The PDK used here is ASAP7 with modified .lib files: the timing, capacitance and power values were changed, while the .lef, .gds and wire RC files are unchanged. All results below are for the modified .lib, and differ from what the original PDK gives.

File: config.mk
export PLATFORM = asap7
export DESIGN_NAME = uart_tx_arbiter_flat
export DESIGN_NICKNAME = d
export VERILOG_FILES = /design/src/rtl/uart_tx_arbiter_if.sv /design/src/rtl/uart_tx_arbiter.sv /design/src/flat_wrapper.sv
export SDC_FILE = /design/constraint.sdc
export NUM_CORES = 1
export LEC_CHECK = 0
export BUFFER_PORTS_ARGS = -buffer_cell BUFx3_ASAP7_75t_R
export CAP_MARGIN = 30
export CORE_ASPECT_RATIO = 0.8
export CORE_MARGIN = 2
export CORE_UTILIZATION = 30
export CORNER = WC
export DETAILED_ROUTE_END_ITERATION = 10
export PLACE_DENSITY = 0.46
export SYNTH_ARGS = -nofsm -noshare
export SYNTH_HDL_FRONTEND = slang
export SYNTH_SLANG_ARGS = --single-unit
export WC_NLDM_LIB_FILES = /design/modified/asap7sc7p5t_AO_RVT_SS_nldm_211120.lib /design/modified/asap7sc7p5t_INVBUF_RVT_SS_nldm_220122.lib /design/modified/asap7sc7p5t_OA_RVT_SS_nldm_211120.lib /design/modified/asap7sc7p5t_SIMPLE_RVT_SS_nldm_211120.lib /design/modified/asap7sc7p5t_SEQ_RVT_SS_nldm_220123.lib
File: constraint.sdc
# times in ps, capacitances in fF
create_clock -name clk -period 515 [get_ports clk]
set_clock_uncertainty 20 [all_clocks]
set_input_delay 51.5 -clock clk [delete_from_list [all_inputs] [get_ports clk]]
set_output_delay 51.5 -clock clk [all_outputs]
set_load 0.5 [all_outputs]
File: src/rtl/uart_tx_arbiter_if.sv
// Handshake bundle between the two byte sources, the UART transmitter and the arbiter.
// The arbiter connects through the slave modport; the environment uses master.
interface uart_tx_arbiter_if #(
    parameter int DATA_W = 8
);
    logic              req0_valid;
    logic [DATA_W-1:0] req0_data;
    logic              req0_ready;
    logic              req1_valid;
    logic [DATA_W-1:0] req1_data;
    logic              req1_ready;
    logic              tx_start;
    logic [DATA_W-1:0] tx_data;
    logic              tx_parity;
    logic              tx_done;
    logic [1:0]        grant;
    logic              timeout_err;

    modport master (
        output req0_valid, req0_data, req1_valid, req1_data, tx_done,
        input  req0_ready, req1_ready, tx_start, tx_data, tx_parity, grant, timeout_err
    );

    modport slave (
        input  req0_valid, req0_data, req1_valid, req1_data, tx_done,
        output req0_ready, req1_ready, tx_start, tx_data, tx_parity, grant, timeout_err
    );
endinterface

File: src/rtl/uart_tx_arbiter.sv
// Round-robin arbiter sharing one UART transmitter between the switch byte and the Rx echo,
// with a one-entry holding buffer per source, a completion timeout and parity generation.
module uart_tx_arbiter #(
    parameter int DATA_W         = 8,
    parameter int TIMEOUT_CYCLES = 2048,
    parameter bit PARITY_ODD     = 1'b0
) (
    input  logic            clk,
    input  logic            rst,
    uart_tx_arbiter_if.slave bus
);
    localparam int CNT_W = (TIMEOUT_CYCLES > 1) ? $clog2(TIMEOUT_CYCLES) : 1;
    localparam logic [CNT_W-1:0] CNT_LAST = CNT_W'(TIMEOUT_CYCLES - 1);

    typedef enum logic [1:0] {
        IDLE      = 2'd0,
        LAUNCH    = 2'd1,
        WAIT_DONE = 2'd2
    } state_t;

    state_t            state;
    state_t            state_next;
    logic              buf0_full;
    logic              buf1_full;
    logic [DATA_W-1:0] buf0_data;
    logic [DATA_W-1:0] buf1_data;
    logic              last_grant;
    logic [CNT_W-1:0]  count;
    logic [DATA_W-1:0] tx_data_q;
    logic              tx_parity_q;
    logic [1:0]        grant_q;
    logic              timeout_q;
    logic              accept0;
    logic              accept1;
    logic              pick1;
    logic              launch;
    logic              finish;
    logic              expire;
    logic [DATA_W-1:0] sel_data;

    assign bus.req0_ready  = ~buf0_full & ~rst;
    assign bus.req1_ready  = ~buf1_full & ~rst;
    assign bus.tx_start    = (state == LAUNCH);
    assign bus.tx_data     = tx_data_q;
    assign bus.tx_parity   = tx_parity_q;
    assign bus.grant       = grant_q;
    assign bus.timeout_err = timeout_q;

    assign accept0  = bus.req0_valid & bus.req0_ready;
    assign accept1  = bus.req1_valid & bus.req1_ready;
    // On a tie the source that did not own the last grant wins; last_grant=1 means source 1.
    assign pick1    = buf1_full & (~buf0_full | ~last_grant);
    assign sel_data = pick1 ? buf1_data : buf0_data;

    always_ff @(posedge clk) begin
        if (rst) begin
            state <= IDLE;
        end else begin
            state <= state_next;
        end
    end

    always_comb begin
        state_next = state;
        launch     = 1'b0;
        finish     = 1'b0;
        expire     = 1'b0;
        case (state)
            IDLE: begin
                if (buf0_full | buf1_full) begin
                    launch     = 1'b1;
                    state_next = LAUNCH;
                end
            end
            LAUNCH: begin
                state_next = WAIT_DONE;
            end
            WAIT_DONE: begin
                // Completion takes priority over a timeout landing in the same cycle.
                if (bus.tx_done) begin
                    finish     = 1'b1;
                    state_next = IDLE;
                end else if (count == CNT_LAST) begin
                    expire     = 1'b1;
                    state_next = IDLE;
                end
            end
            default: begin
                state_next = IDLE;
            end
        endcase
    end

    always_ff @(posedge clk) begin
        if (rst) begin
            buf0_full   <= 1'b0;
            buf1_full   <= 1'b0;
            buf0_data   <= '0;
            buf1_data   <= '0;
            last_grant  <= 1'b1;
            count       <= '0;
            tx_data_q   <= '0;
            tx_parity_q <= 1'b0;
            grant_q     <= 2'b00;
            timeout_q   <= 1'b0;
        end else begin
            if (accept0) begin
                buf0_full <= 1'b1;
                buf0_data <= bus.req0_data;
            end else if (launch && !pick1) begin
                buf0_full <= 1'b0;
            end

            if (accept1) begin
                buf1_full <= 1'b1;
                buf1_data <= bus.req1_data;
            end else if (launch && pick1) begin
                buf1_full <= 1'b0;
            end

            if (launch) begin
                tx_data_q   <= sel_data;
                tx_parity_q <= (^sel_data) ^ PARITY_ODD;
                grant_q     <= pick1 ? 2'b10 : 2'b01;
                last_grant  <= pick1;
            end else if (finish || expire) begin
                grant_q <= 2'b00;
            end

            if (expire) begin
                timeout_q <= 1'b1;
            end

            // Saturating wait counter, restarted on every launch.
            if (state == LAUNCH) begin
                count <= '0;
            end else if (state == WAIT_DONE && count != CNT_LAST) begin
                count <= count + CNT_W'(1);
            end
        end
    end
endmodule

File: src/flat_wrapper.sv
// flat-port wrapper written by rule: the top's interface ports become plain ports
module uart_tx_arbiter_flat 
#(
    parameter int DATA_W         = 8,
    parameter int TIMEOUT_CYCLES = 2048,
    parameter bit PARITY_ODD     = 1'b0
)
  (clk, rst, bus_req0_valid, bus_req0_data, bus_req1_valid, bus_req1_data, bus_tx_done, bus_req0_ready, bus_req1_ready, bus_tx_start, bus_tx_data, bus_tx_parity, bus_grant, bus_timeout_err);
  uart_tx_arbiter_if #(.DATA_W(DATA_W)) bus_i ();
  input  logic clk;
  input  logic rst;
  input wire logic [$bits(bus_i.req0_valid)-1:0] bus_req0_valid;
  input wire logic [$bits(bus_i.req0_data)-1:0] bus_req0_data;
  input wire logic [$bits(bus_i.req1_valid)-1:0] bus_req1_valid;
  input wire logic [$bits(bus_i.req1_data)-1:0] bus_req1_data;
  input wire logic [$bits(bus_i.tx_done)-1:0] bus_tx_done;
  output wire logic [$bits(bus_i.req0_ready)-1:0] bus_req0_ready;
  output wire logic [$bits(bus_i.req1_ready)-1:0] bus_req1_ready;
  output wire logic [$bits(bus_i.tx_start)-1:0] bus_tx_start;
  output wire logic [$bits(bus_i.tx_data)-1:0] bus_tx_data;
  output wire logic [$bits(bus_i.tx_parity)-1:0] bus_tx_parity;
  output wire logic [$bits(bus_i.grant)-1:0] bus_grant;
  output wire logic [$bits(bus_i.timeout_err)-1:0] bus_timeout_err;
  assign bus_i.req0_valid = bus_req0_valid;
  assign bus_i.req0_data = bus_req0_data;
  assign bus_i.req1_valid = bus_req1_valid;
  assign bus_i.req1_data = bus_req1_data;
  assign bus_i.tx_done = bus_tx_done;
  assign bus_req0_ready = bus_i.req0_ready;
  assign bus_req1_ready = bus_i.req1_ready;
  assign bus_tx_start = bus_i.tx_start;
  assign bus_tx_data = bus_i.tx_data;
  assign bus_tx_parity = bus_i.tx_parity;
  assign bus_grant = bus_i.grant;
  assign bus_timeout_err = bus_i.timeout_err;
  uart_tx_arbiter #(.DATA_W(DATA_W), .TIMEOUT_CYCLES(TIMEOUT_CYCLES), .PARITY_ODD(PARITY_ODD)) u_core (.clk(clk), .rst(rst), .bus(bus_i));
endmodule
File: asap7_excerpts/config.mk
# Excerpt of asap7/config.mk
# The design's config.mk overrides what is set with ?=.
export DONT_USE_CELLS          = *x1p*_ASAP7* *xp*_ASAP7*
export DONT_USE_CELLS          += SDF* ICG*
export IO_PLACER_H             ?= M4
export IO_PLACER_V             ?= M5
export PLACE_DENSITY ?= 0.60
export MIN_ROUTING_LAYER       ?= M2
export MIN_CLK_ROUTING_LAYER   ?= M4
export MAX_ROUTING_LAYER       ?= M7
File: asap7_excerpts/tech.lef
# Excerpt of asap7/lef/asap7_tech_1x_201209.lef
LAYER M2
  TYPE ROUTING ;
  DIRECTION HORIZONTAL ;
  WIDTH 0.018 ;
  PITCH 0.045 0.036 ;
END M2
LAYER M3
  TYPE ROUTING ;
  DIRECTION VERTICAL ;
  PITCH 0.036 ;
  WIDTH 0.018 ;
END M3
LAYER M4
  TYPE ROUTING ;
  DIRECTION HORIZONTAL ;
  PITCH 0.048 ;
  WIDTH 0.024 ;
END M4
LAYER M5
  TYPE ROUTING ;
  DIRECTION VERTICAL ;
  PITCH 0.048 ;
  WIDTH 0.024 ;
END M5
LAYER M6
  TYPE ROUTING ;
  DIRECTION HORIZONTAL ;
  PITCH 0.064 ;
  WIDTH 0.032 ;
END M6
LAYER M7
  TYPE ROUTING ;
  DIRECTION VERTICAL ;
  PITCH 0.064 ;
  WIDTH 0.032 ;
  TYPE ROUTING ;
  DIRECTION VERTICAL ;
END M7
# Excerpt of asap7/lef/asap7sc7p5t_28_R_1x_220121a.lef
SITE asap7sc7p5t
  CLASS CORE ;
  SIZE 0.054 BY 0.270 ;
END asap7sc7p5t
File: asap7_excerpts/setRC.tcl
# Excerpt of asap7/setRC.tcl
# kohm/um and fF/um, for estimates until the routed wires are extracted.
set_layer_rc -layer M2 -resistance 4.62311E-02 -capacitance 1.84542E-01
set_layer_rc -layer M3 -resistance 3.63251E-02 -capacitance 1.53955E-01
set_layer_rc -layer M4 -resistance 2.03083E-02 -capacitance 1.89434E-01
set_layer_rc -layer M5 -resistance 1.93005E-02 -capacitance 1.71593E-01
set_layer_rc -layer M6 -resistance 1.18619E-02 -capacitance 1.76146E-01
set_layer_rc -layer M7 -resistance 1.25311E-02 -capacitance 1.47030E-01
set_wire_rc -signal -resistance 3.23151E-02 -capacitance 1.73323E-01
set_wire_rc -clock -resistance 5.13971E-02 -capacitance 1.44549E-01
File: asap7_excerpts/modified/cells.lib
/* Modified .lib (not the original ASAP7 values) */
/* Excerpt of the modified library that the flow read. It holds, for a selection of cell families,
   the type with the most total area after synthesis. Some cells of the worst setup path after
   layout are included. Delay tables are given for some arcs of that path, cut to the rows and
   columns near its slews and loads. Of an arc's conditions, only those that set its delay on the
   path are kept. Further tables are examples, with their first few index points only. All files
   have the units and conditions of the first. Everything else is left out. */
/* /design/modified/asap7sc7p5t_AO_RVT_SS_nldm_211120.lib (modified) */
library (asap7sc7p5t_AO_RVT_SS_nldm_211120) {
  delay_model : table_lookup;
  capacitive_load_unit (1,ff);
  leakage_power_unit : "1pW";
  time_unit : "1ps";
  voltage_unit : "1V";
  input_threshold_pct_fall : 50;
  input_threshold_pct_rise : 50;
  nom_voltage : 0.63;
  output_threshold_pct_fall : 50;
  output_threshold_pct_rise : 50;
  slew_lower_threshold_pct_fall : 10;
  slew_lower_threshold_pct_rise : 10;
  slew_upper_threshold_pct_fall : 90;
  slew_upper_threshold_pct_rise : 90;
  lu_table_template (delay_template_7x7_x1) {
    variable_1 : input_net_transition;
    variable_2 : total_output_net_capacitance;
  }
  cell (AOI211x1_ASAP7_75t_R) {
    area : 0.17496;
    leakage_power () {
      value : 913.675;
    }
    pin (Y) {
      direction : output;
      function : "(!A1 * !B * !C) + (!A2 * !B * !C)";
      timing () {
        related_pin : "A1";
        timing_sense : negative_unate;
        timing_type : combinational;
        cell_rise (delay_template_7x7_x1) {
          index_1 ("5, 10");
          index_2 ("0.72, 1.44, 2.88");
          values ( \
            "17.676, 23.8476, 36.1388", \
            "18.9287, 25.1052, 37.4051" \
          );
        }
      }
    }
    pin (A1) {
      direction : input;
      capacitance : 0.570548;
      rise_capacitance : 0.5686;
      fall_capacitance : 0.570548;
    }
    pin (A2) {
      direction : input;
      capacitance : 0.632146;
      rise_capacitance : 0.625021;
      fall_capacitance : 0.632146;
    }
    pin (B) {
      direction : input;
      capacitance : 0.615087;
      rise_capacitance : 0.608537;
      fall_capacitance : 0.615087;
    }
    pin (C) {
      direction : input;
      capacitance : 0.678307;
      rise_capacitance : 0.678307;
      fall_capacitance : 0.676168;
    }
  }
}
/* /design/modified/asap7sc7p5t_INVBUF_RVT_SS_nldm_220122.lib (modified) */
library (asap7sc7p5t_INVBUF_RVT_SS_nldm_211120) {
  lu_table_template (delay_template_7x7_x1) {
    variable_1 : input_net_transition;
    variable_2 : total_output_net_capacitance;
  }
  cell (BUFx2_ASAP7_75t_R) {
    area : 0.0729;
    leakage_power () {
      value : 848.655;
    }
    pin (Y) {
      direction : output;
      function : "A";
      timing () {
        related_pin : "A";
        timing_sense : positive_unate;
        timing_type : combinational;
        cell_rise (delay_template_7x7_x1) {
          index_1 ("5, 10, 20");
          index_2 ("1.44, 2.88");
          values ( \
            "18.0613, 21.9816", \
            "19.4651, 23.4029", \
            "22.1238, 26.0261" \
          );
        }
      }
    }
    pin (A) {
      direction : input;
      capacitance : 0.39507;
      rise_capacitance : 0.39507;
      fall_capacitance : 0.394973;
    }
  }
  cell (INVx1_ASAP7_75t_R) {
    area : 0.04374;
    leakage_power () {
      value : 268.72;
    }
    pin (Y) {
      direction : output;
      function : "!A";
      timing () {
        related_pin : "A";
        timing_sense : negative_unate;
        timing_type : combinational;
        cell_rise (delay_template_7x7_x1) {
          index_1 ("5, 10, 20");
          index_2 ("0.72, 1.44, 2.88");
          values ( \
            "12.122, 17.8404, 29.132", \
            "14.2807, 20.0386, 31.3431", \
            "18.5562, 24.4351, 35.765" \
          );
        }
      }
    }
    pin (A) {
      direction : input;
      capacitance : 0.509314;
      rise_capacitance : 0.509314;
      fall_capacitance : 0.508739;
    }
  }
}
/* /design/modified/asap7sc7p5t_OA_RVT_SS_nldm_211120.lib (modified) */
library (asap7sc7p5t_OA_RVT_SS_nldm_211120) {
  lu_table_template (delay_template_7x7_x1) {
    variable_1 : input_net_transition;
    variable_2 : total_output_net_capacitance;
  }
  power_lut_template (power_template_7x7_x1) {
    variable_1 : input_transition_time;
    variable_2 : total_output_net_capacitance;
  }
  cell (OA211x2_ASAP7_75t_R) {
    area : 0.11664;
    leakage_power () {
      value : 1683.54;
    }
    pin (Y) {
      direction : output;
      function : "(A1 * B * C) + (A2 * B * C)";
      timing () {
        related_pin : "A1";
        timing_sense : positive_unate;
        timing_type : combinational;
        cell_rise (delay_template_7x7_x1) {
          index_1 ("5, 10, 20");
          index_2 ("1.44, 2.88, 5.76");
          values ( \
            "45.4007, 53.2301, 66.3359", \
            "47.0657, 54.8759, 67.9975", \
            "50.6192, 58.4522, 71.551" \
          );
        }
      }
      internal_power () {
        related_pin : "C";
        when : "(!A1 * A2 * B)";
        rise_power (power_template_7x7_x1) {
          index_1 ("5, 10");
          index_2 ("1.44, 2.88, 5.76");
          values ( \
            "0.243705, 0.250091, 0.259172", \
            "0.242559, 0.248964, 0.258129" \
          );
        }
      }
    }
    pin (A1) {
      direction : input;
      capacitance : 0.493245;
      rise_capacitance : 0.490559;
      fall_capacitance : 0.493245;
    }
    pin (A2) {
      direction : input;
      capacitance : 0.524729;
      rise_capacitance : 0.524729;
      fall_capacitance : 0.524239;
    }
    pin (B) {
      direction : input;
      capacitance : 0.397787;
      rise_capacitance : 0.397787;
      fall_capacitance : 0.392329;
    }
    pin (C) {
      direction : input;
      capacitance : 0.40892;
      rise_capacitance : 0.40892;
      fall_capacitance : 0.401413;
    }
  }
}
/* /design/modified/asap7sc7p5t_SIMPLE_RVT_SS_nldm_211120.lib (modified) */
library (asap7sc7p5t_SIMPLE_RVT_SS_nldm_211120) {
  lu_table_template (delay_template_7x7_x1) {
    variable_1 : input_net_transition;
    variable_2 : total_output_net_capacitance;
  }
  power_lut_template (power_template_7x7_x1) {
    variable_1 : input_transition_time;
    variable_2 : total_output_net_capacitance;
  }
  cell (AND2x2_ASAP7_75t_R) {
    area : 0.08748;
    leakage_power () {
      value : 1355.08;
    }
    pin (Y) {
      direction : output;
      function : "(A * B)";
      timing () {
        related_pin : "B";
        timing_sense : positive_unate;
        timing_type : combinational;
        cell_rise (delay_template_7x7_x1) {
          index_1 ("20, 40");
          index_2 ("1.44, 2.88");
          values ( \
            "26.9472, 31.5937", \
            "32.1067, 36.7343" \
          );
        }
      }
    }
    pin (A) {
      direction : input;
      capacitance : 0.420646;
      rise_capacitance : 0.420646;
      fall_capacitance : 0.410925;
    }
    pin (B) {
      direction : input;
      capacitance : 0.460965;
      rise_capacitance : 0.460495;
      fall_capacitance : 0.460965;
    }
  }
  cell (NAND2x1_ASAP7_75t_R) {
    area : 0.08748;
    leakage_power () {
      value : 367.164;
    }
    pin (Y) {
      direction : output;
      function : "(!A) + (!B)";
      timing () {
        related_pin : "A";
        timing_sense : negative_unate;
        timing_type : combinational;
        cell_rise (delay_template_7x7_x1) {
          index_1 ("5, 10");
          index_2 ("0.72, 1.44");
          values ( \
            "21.1347, 27.8362", \
            "23.4562, 30.2152" \
          );
        }
      }
      internal_power () {
        related_pin : "B";
        rise_power (power_template_7x7_x1) {
          index_1 ("5, 10");
          index_2 ("0.72, 1.44, 2.88");
          values ( \
            "0.255476, 0.263467, 0.26928", \
            "0.244984, 0.254989, 0.261919" \
          );
        }
      }
    }
    pin (A) {
      direction : input;
      capacitance : 0.813911;
      rise_capacitance : 0.813911;
      fall_capacitance : 0.78533;
    }
    pin (B) {
      direction : input;
      capacitance : 0.813511;
      rise_capacitance : 0.81343;
      fall_capacitance : 0.813511;
    }
  }
  cell (NOR2x1_ASAP7_75t_R) {
    area : 0.08748;
    leakage_power () {
      value : 784.467;
    }
    pin (Y) {
      direction : output;
      function : "(!A * !B)";
      timing () {
        related_pin : "A";
        timing_sense : negative_unate;
        timing_type : combinational;
        cell_rise (delay_template_7x7_x1) {
          index_1 ("5, 10");
          index_2 ("0.72, 1.44");
          values ( \
            "10.0402, 13.3883", \
            "11.2153, 14.5882" \
          );
        }
      }
    }
    pin (A) {
      direction : input;
      capacitance : 1.00602;
      rise_capacitance : 0.977008;
      fall_capacitance : 1.00602;
    }
    pin (B) {
      direction : input;
      capacitance : 1.02255;
      rise_capacitance : 1.02255;
      fall_capacitance : 1.02071;
    }
  }
  cell (OR3x1_ASAP7_75t_R) {
    area : 0.08748;
    leakage_power () {
      value : 468.679;
    }
    pin (Y) {
      direction : output;
      function : "(A) + (B) + (C)";
    }
    pin (A) {
      direction : input;
      capacitance : 0.433851;
      rise_capacitance : 0.433851;
      fall_capacitance : 0.433267;
    }
    pin (B) {
      direction : input;
      capacitance : 0.403613;
      rise_capacitance : 0.398404;
      fall_capacitance : 0.403613;
    }
    pin (C) {
      direction : input;
      capacitance : 0.404025;
      rise_capacitance : 0.396967;
      fall_capacitance : 0.404025;
    }
  }
  cell (OR4x1_ASAP7_75t_R) {
    area : 0.10206;
    pin (Y) {
      direction : output;
      function : "(A) + (B) + (C) + (D)";
      timing () {
        related_pin : "C";
        timing_sense : positive_unate;
        timing_type : combinational;
        cell_fall (delay_template_7x7_x1) {
          index_1 ("20, 40");
          index_2 ("0.72, 1.44, 2.88, 5.76");
          values ( \
            "42.8514, 47.4555, 54.8275, 67.0337", \
            "45.3752, 49.9757, 57.3563, 69.5512" \
          );
        }
      }
    }
    pin (A) {
      direction : input;
      capacitance : 0.437651;
      rise_capacitance : 0.437651;
      fall_capacitance : 0.435424;
    }
    pin (B) {
      direction : input;
      capacitance : 0.402805;
      rise_capacitance : 0.39775;
      fall_capacitance : 0.402805;
    }
    pin (C) {
      direction : input;
      capacitance : 0.399624;
      rise_capacitance : 0.393378;
      fall_capacitance : 0.399624;
    }
    pin (D) {
      direction : input;
      capacitance : 0.414707;
      rise_capacitance : 0.40708;
      fall_capacitance : 0.414707;
    }
  }
  cell (XNOR2x1_ASAP7_75t_R) {
    area : 0.17496;
    leakage_power () {
      value : 1728.29;
    }
    pin (Y) {
      direction : output;
      function : "(A * B) + (!A * !B)";
    }
    pin (A) {
      direction : input;
      capacitance : 1.1702;
      rise_capacitance : 1.16017;
      fall_capacitance : 1.1702;
    }
    pin (B) {
      direction : input;
      capacitance : 1.17761;
      rise_capacitance : 1.17277;
      fall_capacitance : 1.17761;
    }
  }
  cell (XOR2x2_ASAP7_75t_R) {
    area : 0.16038;
    pin (Y) {
      direction : output;
      function : "(A * !B) + (!A * B)";
      timing () {
        related_pin : "B";
        timing_sense : negative_unate;
        timing_type : combinational;
        when : "A";
        cell_rise (delay_template_7x7_x1) {
          index_1 ("10, 20, 40, 80");
          index_2 ("1.44, 2.88, 5.76");
          values ( \
            "69.1689, 77.4785, 91.8077", \
            "74.0755, 82.392, 96.7086", \
            "83.3073, 91.6009, 105.941", \
            "97.0748, 105.348, 119.713" \
          );
        }
      }
    }
    pin (A) {
      direction : input;
      capacitance : 0.711694;
      rise_capacitance : 0.658146;
      fall_capacitance : 0.711694;
    }
    pin (B) {
      direction : input;
      capacitance : 0.756971;
      rise_capacitance : 0.756971;
      fall_capacitance : 0.750248;
    }
  }
}
/* /design/modified/asap7sc7p5t_SEQ_RVT_SS_nldm_220123.lib (modified) */
library (asap7sc7p5t_SEQ_RVT_SS_nldm_220123) {
  lu_table_template (delay_template_7x7) {
    variable_1 : input_net_transition;
    variable_2 : total_output_net_capacitance;
  }
  power_lut_template (passive_power_template_7x1) {
    variable_1 : input_transition_time;
  }
  cell (DFFHQNx1_ASAP7_75t_R) {
    area : 0.2916;
    leakage_power () {
      value : 1353.74;
    }
    pin (QN) {
      direction : output;
      function : "IQN";
      timing () {
        related_pin : "CLK";
        timing_sense : non_unate;
        timing_type : rising_edge;
        cell_fall (delay_template_7x7) {
          index_1 ("20, 40");
          index_2 ("2.88, 5.76");
          values ( \
            "129.277, 154.998", \
            "138.498, 164.223" \
          );
        }
      }
    }
    pin (CLK) {
      direction : input;
      capacitance : 0.379642;
      rise_capacitance : 0.379582;
      fall_capacitance : 0.379642;
      internal_power () {
        when : "(!D * !QN)";
        fall_power (passive_power_template_7x1) {
          index_1 ("5, 10, 20");
          values ( \
            "0.695005, 0.691766, 0.685457" \
          );
        }
      }
    }
    pin (D) {
      direction : input;
      capacitance : 0.446017;
      rise_capacitance : 0.446017;
      fall_capacitance : 0.440858;
    }
    ff (IQN,IQNN) {
      clocked_on : "CLK";
      next_state : "!D";
    }
  }
}
Results with the modified .lib:
# The excerpt's cells in the synthesized netlist
# cell count total_area_um2
set synth_cells_by_type {}
lappend synth_cells_by_type {DFFHQNx1 44 12.830}
lappend synth_cells_by_type {OA211x2 28 3.266}
lappend synth_cells_by_type {NAND2x1 27 2.362}
lappend synth_cells_by_type {AOI211x1 9 1.575}
lappend synth_cells_by_type {XNOR2x1 8 1.400}
lappend synth_cells_by_type {OR3x1 15 1.312}
lappend synth_cells_by_type {BUFx2 16 1.166}
lappend synth_cells_by_type {INVx1 21 0.919}
lappend synth_cells_by_type {AND2x2 8 0.700}
lappend synth_cells_by_type {NOR2x1 6 0.525}
lappend synth_cells_by_type {OR4x1 4 0.408}
lappend synth_cells_by_type {XOR2x2 1 0.160}
lappend synth_cells_by_type {{types not in the excerpt (11)} 38 4.374}
lappend synth_cells_by_type {total 225 30.997}

# Worst setup path after layout, arc by arc
# With extracted wires. A load is pins plus wire; the timer also models wire resistance, so a delay can differ from the table's value at that load.
dict set report layout_path_start {
  kind {flip-flop to flip-flop}
  launch_clock_arrival_ps 56.3
}
# cell pins edges wire_delay_in_ps in_slew_ps fanout load_fF cell_delay_ps
set layout_arcs {}
lappend layout_arcs {DFFHQNx1 {CLK -> QN} {rise -> fall} 0.0 25.3 5 2.89 131.8}
lappend layout_arcs {OR5x1 {B -> Y} {fall -> fall} 0.2 74.6 2 2.08 64.7}
lappend layout_arcs {OR4x1 {D -> Y} {fall -> fall} 0.2 30.7 5 3.63 59.8}
lappend layout_arcs {OR4x1 {C -> Y} {fall -> fall} 0.4 39.4 3 2.36 54.5}
lappend layout_arcs {XOR2x2 {B -> Y} {fall -> rise} 0.1 29.8 1 0.56 73.5}
lappend layout_arcs {AND2x2 {B -> Y} {rise -> rise} 0.0 21.4 1 0.48 24.2}
dict set report layout_capture {
  arrival_ps 465.9
  required_time_ps 531.1
  slack_ps 65.2
}

Results with the modified .lib:
==> results.txt <==
The flow ran to the end, and the final reports show no timing, DRC or antenna violations. The relative slew slack came out at 0.619. Grouping stages by cell kind, the critical path spends the most delay in simple AND/OR/NAND/NOR gates. The area of combinational cells with multiple inputs came out at about 16 um2.

The launch point of the worst reg-to-reg path is u_core.count[1]$_SDFFE_PP0P_. The unique cell type count in the Yosys netlist came out at 23. For this run, global-route usage on M3 was measured as 0.0635. Hold is met by between 4 and 5 ps.

The design area came out at 36.5 um2. The transition time at the pin with the least slew margin came out at roughly 120 ps. The share of synthesized area occupied by flip-flops and latches is 0.414. Summing over every cut layer, the via total after detailed routing is ~2000. The cell taking the most area after synthesis is DFFHQNx1_ASAP7_75t_R. The hold-critical path depth came out at 3.

The number of hold violations in the final report is 0. The post-detailed-placement half-perimeter wirelength came out at ~470 um. The die covers just over 200 um2.

The most repeated cell in the gate-level netlist after synthesis is DFFHQNx1_ASAP7_75t_R. The growth of design area from synthesis to finish is 17.6%. The global routing M4 resource utilization came out at 0.0182. The number of placement rows came out at 33. For this design, the slowest cell found on the critical path is DFFHQNx1_ASAP7_75t_R.

Measured along the x axis, the die boundary spans 15.4 um. Of all nets on the critical path, the largest fanout is 5. The number of nets with antenna violations after detailed routing came out at 0. In this run the most critical hold path is launched from rst. Across the run, the number of max-cap violations was 0. The largest stage delay on the critical path came out at 132 ps.

For this run, the detailed router's first-pass iteration total came to 2. Clock tree synthesis found a total of 44 sinks. The clock-pin transition on the worst setup and hold timing paths is ~25 ps. The worst-case reg-to-reg path depth came out at 5. The largest voltage drop on the vdd net is around 2.2 mV. The cell area after placement came out at ~36 um2. In this run the post-CTS setup repair buffer count came out at 0. The areal power density over the cells is ~6800 nW/um2. The number of max-slew violations in the final report was 0. For this run, design rule violations remaining after detail routing come to 0. The via count of the first global-routing pass is between 1500 and 2000. The final critical-path setup slack is around 65 ps. For this run, the top clock speed supported by timing is 2220 MHz. The category of the worst setup path capture point is a flip-flop.

The worst register-to-register path ends at u_core.count[8]$_SDFFE_PP0P_. The worst setup path is launched from a flip-flop. The path class of the tightest hold or removal check is in -> reg. The post-synthesis async set-or-reset flop share came out at 0. For this block, the initial DRC count from the detailed router was 26. The final critical-path share of the clock period came out at 0.873. The total number of H-tree levels is 2. Across the whole layout, storage elements account for between 10 and 15 um2. The cell that appears most often on the critical path is OR4x1_ASAP7_75t_R.

In this run the vertical extent of the chip is 13.1 um. The count of filler cells inserted in the layout came out at 511. The required time of the critical path is about 530 ps. The net count of the mapped netlist came out at about 250. The root buffer cell chosen for the clock tree is BUFx4_ASAP7_75t_R. The mean routed wirelength per cell is roughly 1.9 um. The number of standard cells after synthesis is 225. The quantity of I/O buffers inserted on ports came out at 35. For flop-to-flop paths, the worst setup slack is 65 ps. The share of layout cells above drive strength 1 is 0.373. The utilization after layout came out at 0.362. The CTS buffer count came out at 5. The post-detailed-route via-to-cell ratio came out at just over 6. The cell area that synthesis handed to floorplanning was 31.0 um2. The M2 track utilization from global routing is 0.0974. The busiest layer in global routing is M2. The overall track demand over capacity in global routing came out at 0.0391. The clock latency at the later pin of the worst-skew pair is 58 ps. The data arrival time of the critical path came out at around 470 ps.

Setup violations remaining at the end of the flow were counted as 0. Counting along the longest clock path gives a buffer depth of 2. Summed over all failing endpoints, the final setup total negative slack is 0 ps. Traced cell by cell, the critical path runs through OR5x1 -> OR4x1 -> OR4x1 -> XOR2x2 -> AND2x2.

The effective utilization at floorplan is 0.308. Summed over all layers, the global routing overflow is 0. The primary flip-flop cell chosen by synthesis mapping is DFFHQNx1_ASAP7_75t_R. The worst path buffer plus inverter count came out at 0. The wire length of the first global-routing pass came out at roughly 990 um. The final-stage net count is 283. By count the netlist is led by 44 x DFFHQNx1_ASAP7_75t_R, 28 x OA211x2_ASAP7_75t_R, 27 x NAND2x1_ASAP7_75t_R. The total core area came out at between 100 and 150 um2.

The leakage power total came out at roughly 200 nW. The worst-case hold path end point is u_core.state[1]$_SDFFE_PP0P_. 36 I/O pins were placed. Setup repair after global routing left no endpoint under its margin. The setup slack at placement came out at just over 60 ps.

The average size of a mapped cell is approximately 0.14 um2. The routed design has around 620 um of wire. The final period demand of the worst path is about 450 ps. The CTS tree is built.

The share of Yosys cell area claimed by the top area cell type is 0.414. The post-synthesis register bit count is 44. The type of the worst setup path is reg -> reg.

Entering global routing, the biggest net connects 22 pins. The diode insertion count for antenna repair is 0. The warning count from the yosys run came out at 1.

Sorting the synthesized cells by area gives the leading types as DFFHQNx1_ASAP7_75t_R 41%, OA211x2_ASAP7_75t_R 11%, NAND2x1_ASAP7_75t_R 7.6%. The congestion estimate from routability-driven global placement came to between 0.5 and 0.6.
-- repair_timing --
| action | CTS | global route |
|---|---|---|
| resized for setup | 0 | 0 |
| hold buffers | 3 | 0 |
| endpoints found under the hold margin | 12 | 0 |
-- per-layer routing --
| metal | routed length (um) | up-vias |
|---|---|---|
| M4 | 51 | 23 |
| M3 | 254 | 78 |
| M6 | 0 | 0 |
| M2 | 292 | 1058 |
| M1 | - | 835 |
| M7 | 0 | - |
| M5 | 22 | 0 |
-- power by group --
| group | total, mW | leakage [nW] | switching [mW] | internal (mW) |
|---|---|---|---|---|
| clock network | 0.0453 | 4.81 | 0.0231 | 0.0222 |
| registers | 0.144 | 51.6 | 0.00546 | 0.138 |
| logic | 0.0588 | 150 | 0.0205 | 0.0382 |
-- layout by cell type, fill, tap and decap left out, drive strengths merged, types with 2 or more instances in the layout --
| cell | netlist | final |
|---|---|---|
| OAI21 | 4 | 4 |
| DFFHQN | 44 | 44 |
| OR4 | 4 | 4 |
| INV | 21 | 23 |
| OR2 | 4 | 4 |
| AOI211 | 9 | 9 |
| AO21 | 3 | 3 |
| XNOR2 | 8 | 8 |
| AOI21 | 6 | 6 |
| NOR2 | 6 | 6 |
| AND3 | 8 | 8 |
| OR3 | 15 | 15 |
| BUF | 16 | 52 |
| NAND2 | 27 | 27 |
| OA21 | 2 | 2 |
| OR5 | 4 | 4 |
| AND2 | 8 | 8 |
| XOR2 | 5 | 5 |
| OA211 | 28 | 28 |
-- metrics by stage --
step / total power, mW / std cells
global placement: 0.207 / 318
finish: 0.248 / 329
CTS: 0.250 / 329
floorplan: 0.193 / 225
global route: 0.255 / 329
detailed placement: 0.207 / 318
-- state kept, by name, indices dropped and copies added, names as in the netlist --
signal	flops
u_core.bus.tx_parity	1
u_core.buf1_data	8
u_core.bus.timeout_err	1
u_core.bus.tx_data	8
u_core.count	11
u_core.buf1_full	1
u_core.state	2
u_core.buf0_full	1
u_core.bus.grant	2
u_core.last_grant	1
u_core.buf0_data	8
-- worst reg2reg max path, delay by kind of cell, from the launching register on --
kind,cells,stage delay (ps)
flops,1,132
xor+xnor,1,74
simple gates,4,204
-- final cells by class --
| cell class | count | share of cell area |
|---|---|---|
| Tap cell | 66 | 0.0528 |
| Clock buffer | 6 | 0.0160 |
| Timing Repair Buffer | 46 | 0.109 |
| Sequential cell | 44 | 0.352 |
| Clock inverter | 2 | 0.00360 |
| Multi-Input combinational cell | 144 | 0.441 |
| Inverter | 21 | 0.0252 |
-- cells by family after synthesis --
family / share of synthesized area
and+or+nand+nor: 0.225
AOI/OAI and AO/OA: 0.221
DFF: 0.414
buffers and inverters: 0.0673
xor gates and xnor gates: 0.0729
-- worst max-delay path by stage --
stage / from / to / slack, ps / depth (start not counted)
floorplan: u_core.count[0]$_SDFFE_PP0P_ / u_core.count[8]$_SDFFE_PP0P_ / 67 / 5
global placement: u_core.count[1]$_SDFFE_PP0P_ / u_core.count[8]$_SDFFE_PP0P_ / 68 / 5
detailed placement: u_core.count[1]$_SDFFE_PP0P_ / u_core.count[8]$_SDFFE_PP0P_ / 62 / 5
CTS: u_core.count[1]$_SDFFE_PP0P_ / u_core.count[8]$_SDFFE_PP0P_ / 66 / 5
global route: u_core.count[1]$_SDFFE_PP0P_ / u_core.count[8]$_SDFFE_PP0P_ / 56 / 5
finish: u_core.count[1]$_SDFFE_PP0P_ / u_core.count[8]$_SDFFE_PP0P_ / 65 / 5
(Power assumes the default switching activity.)
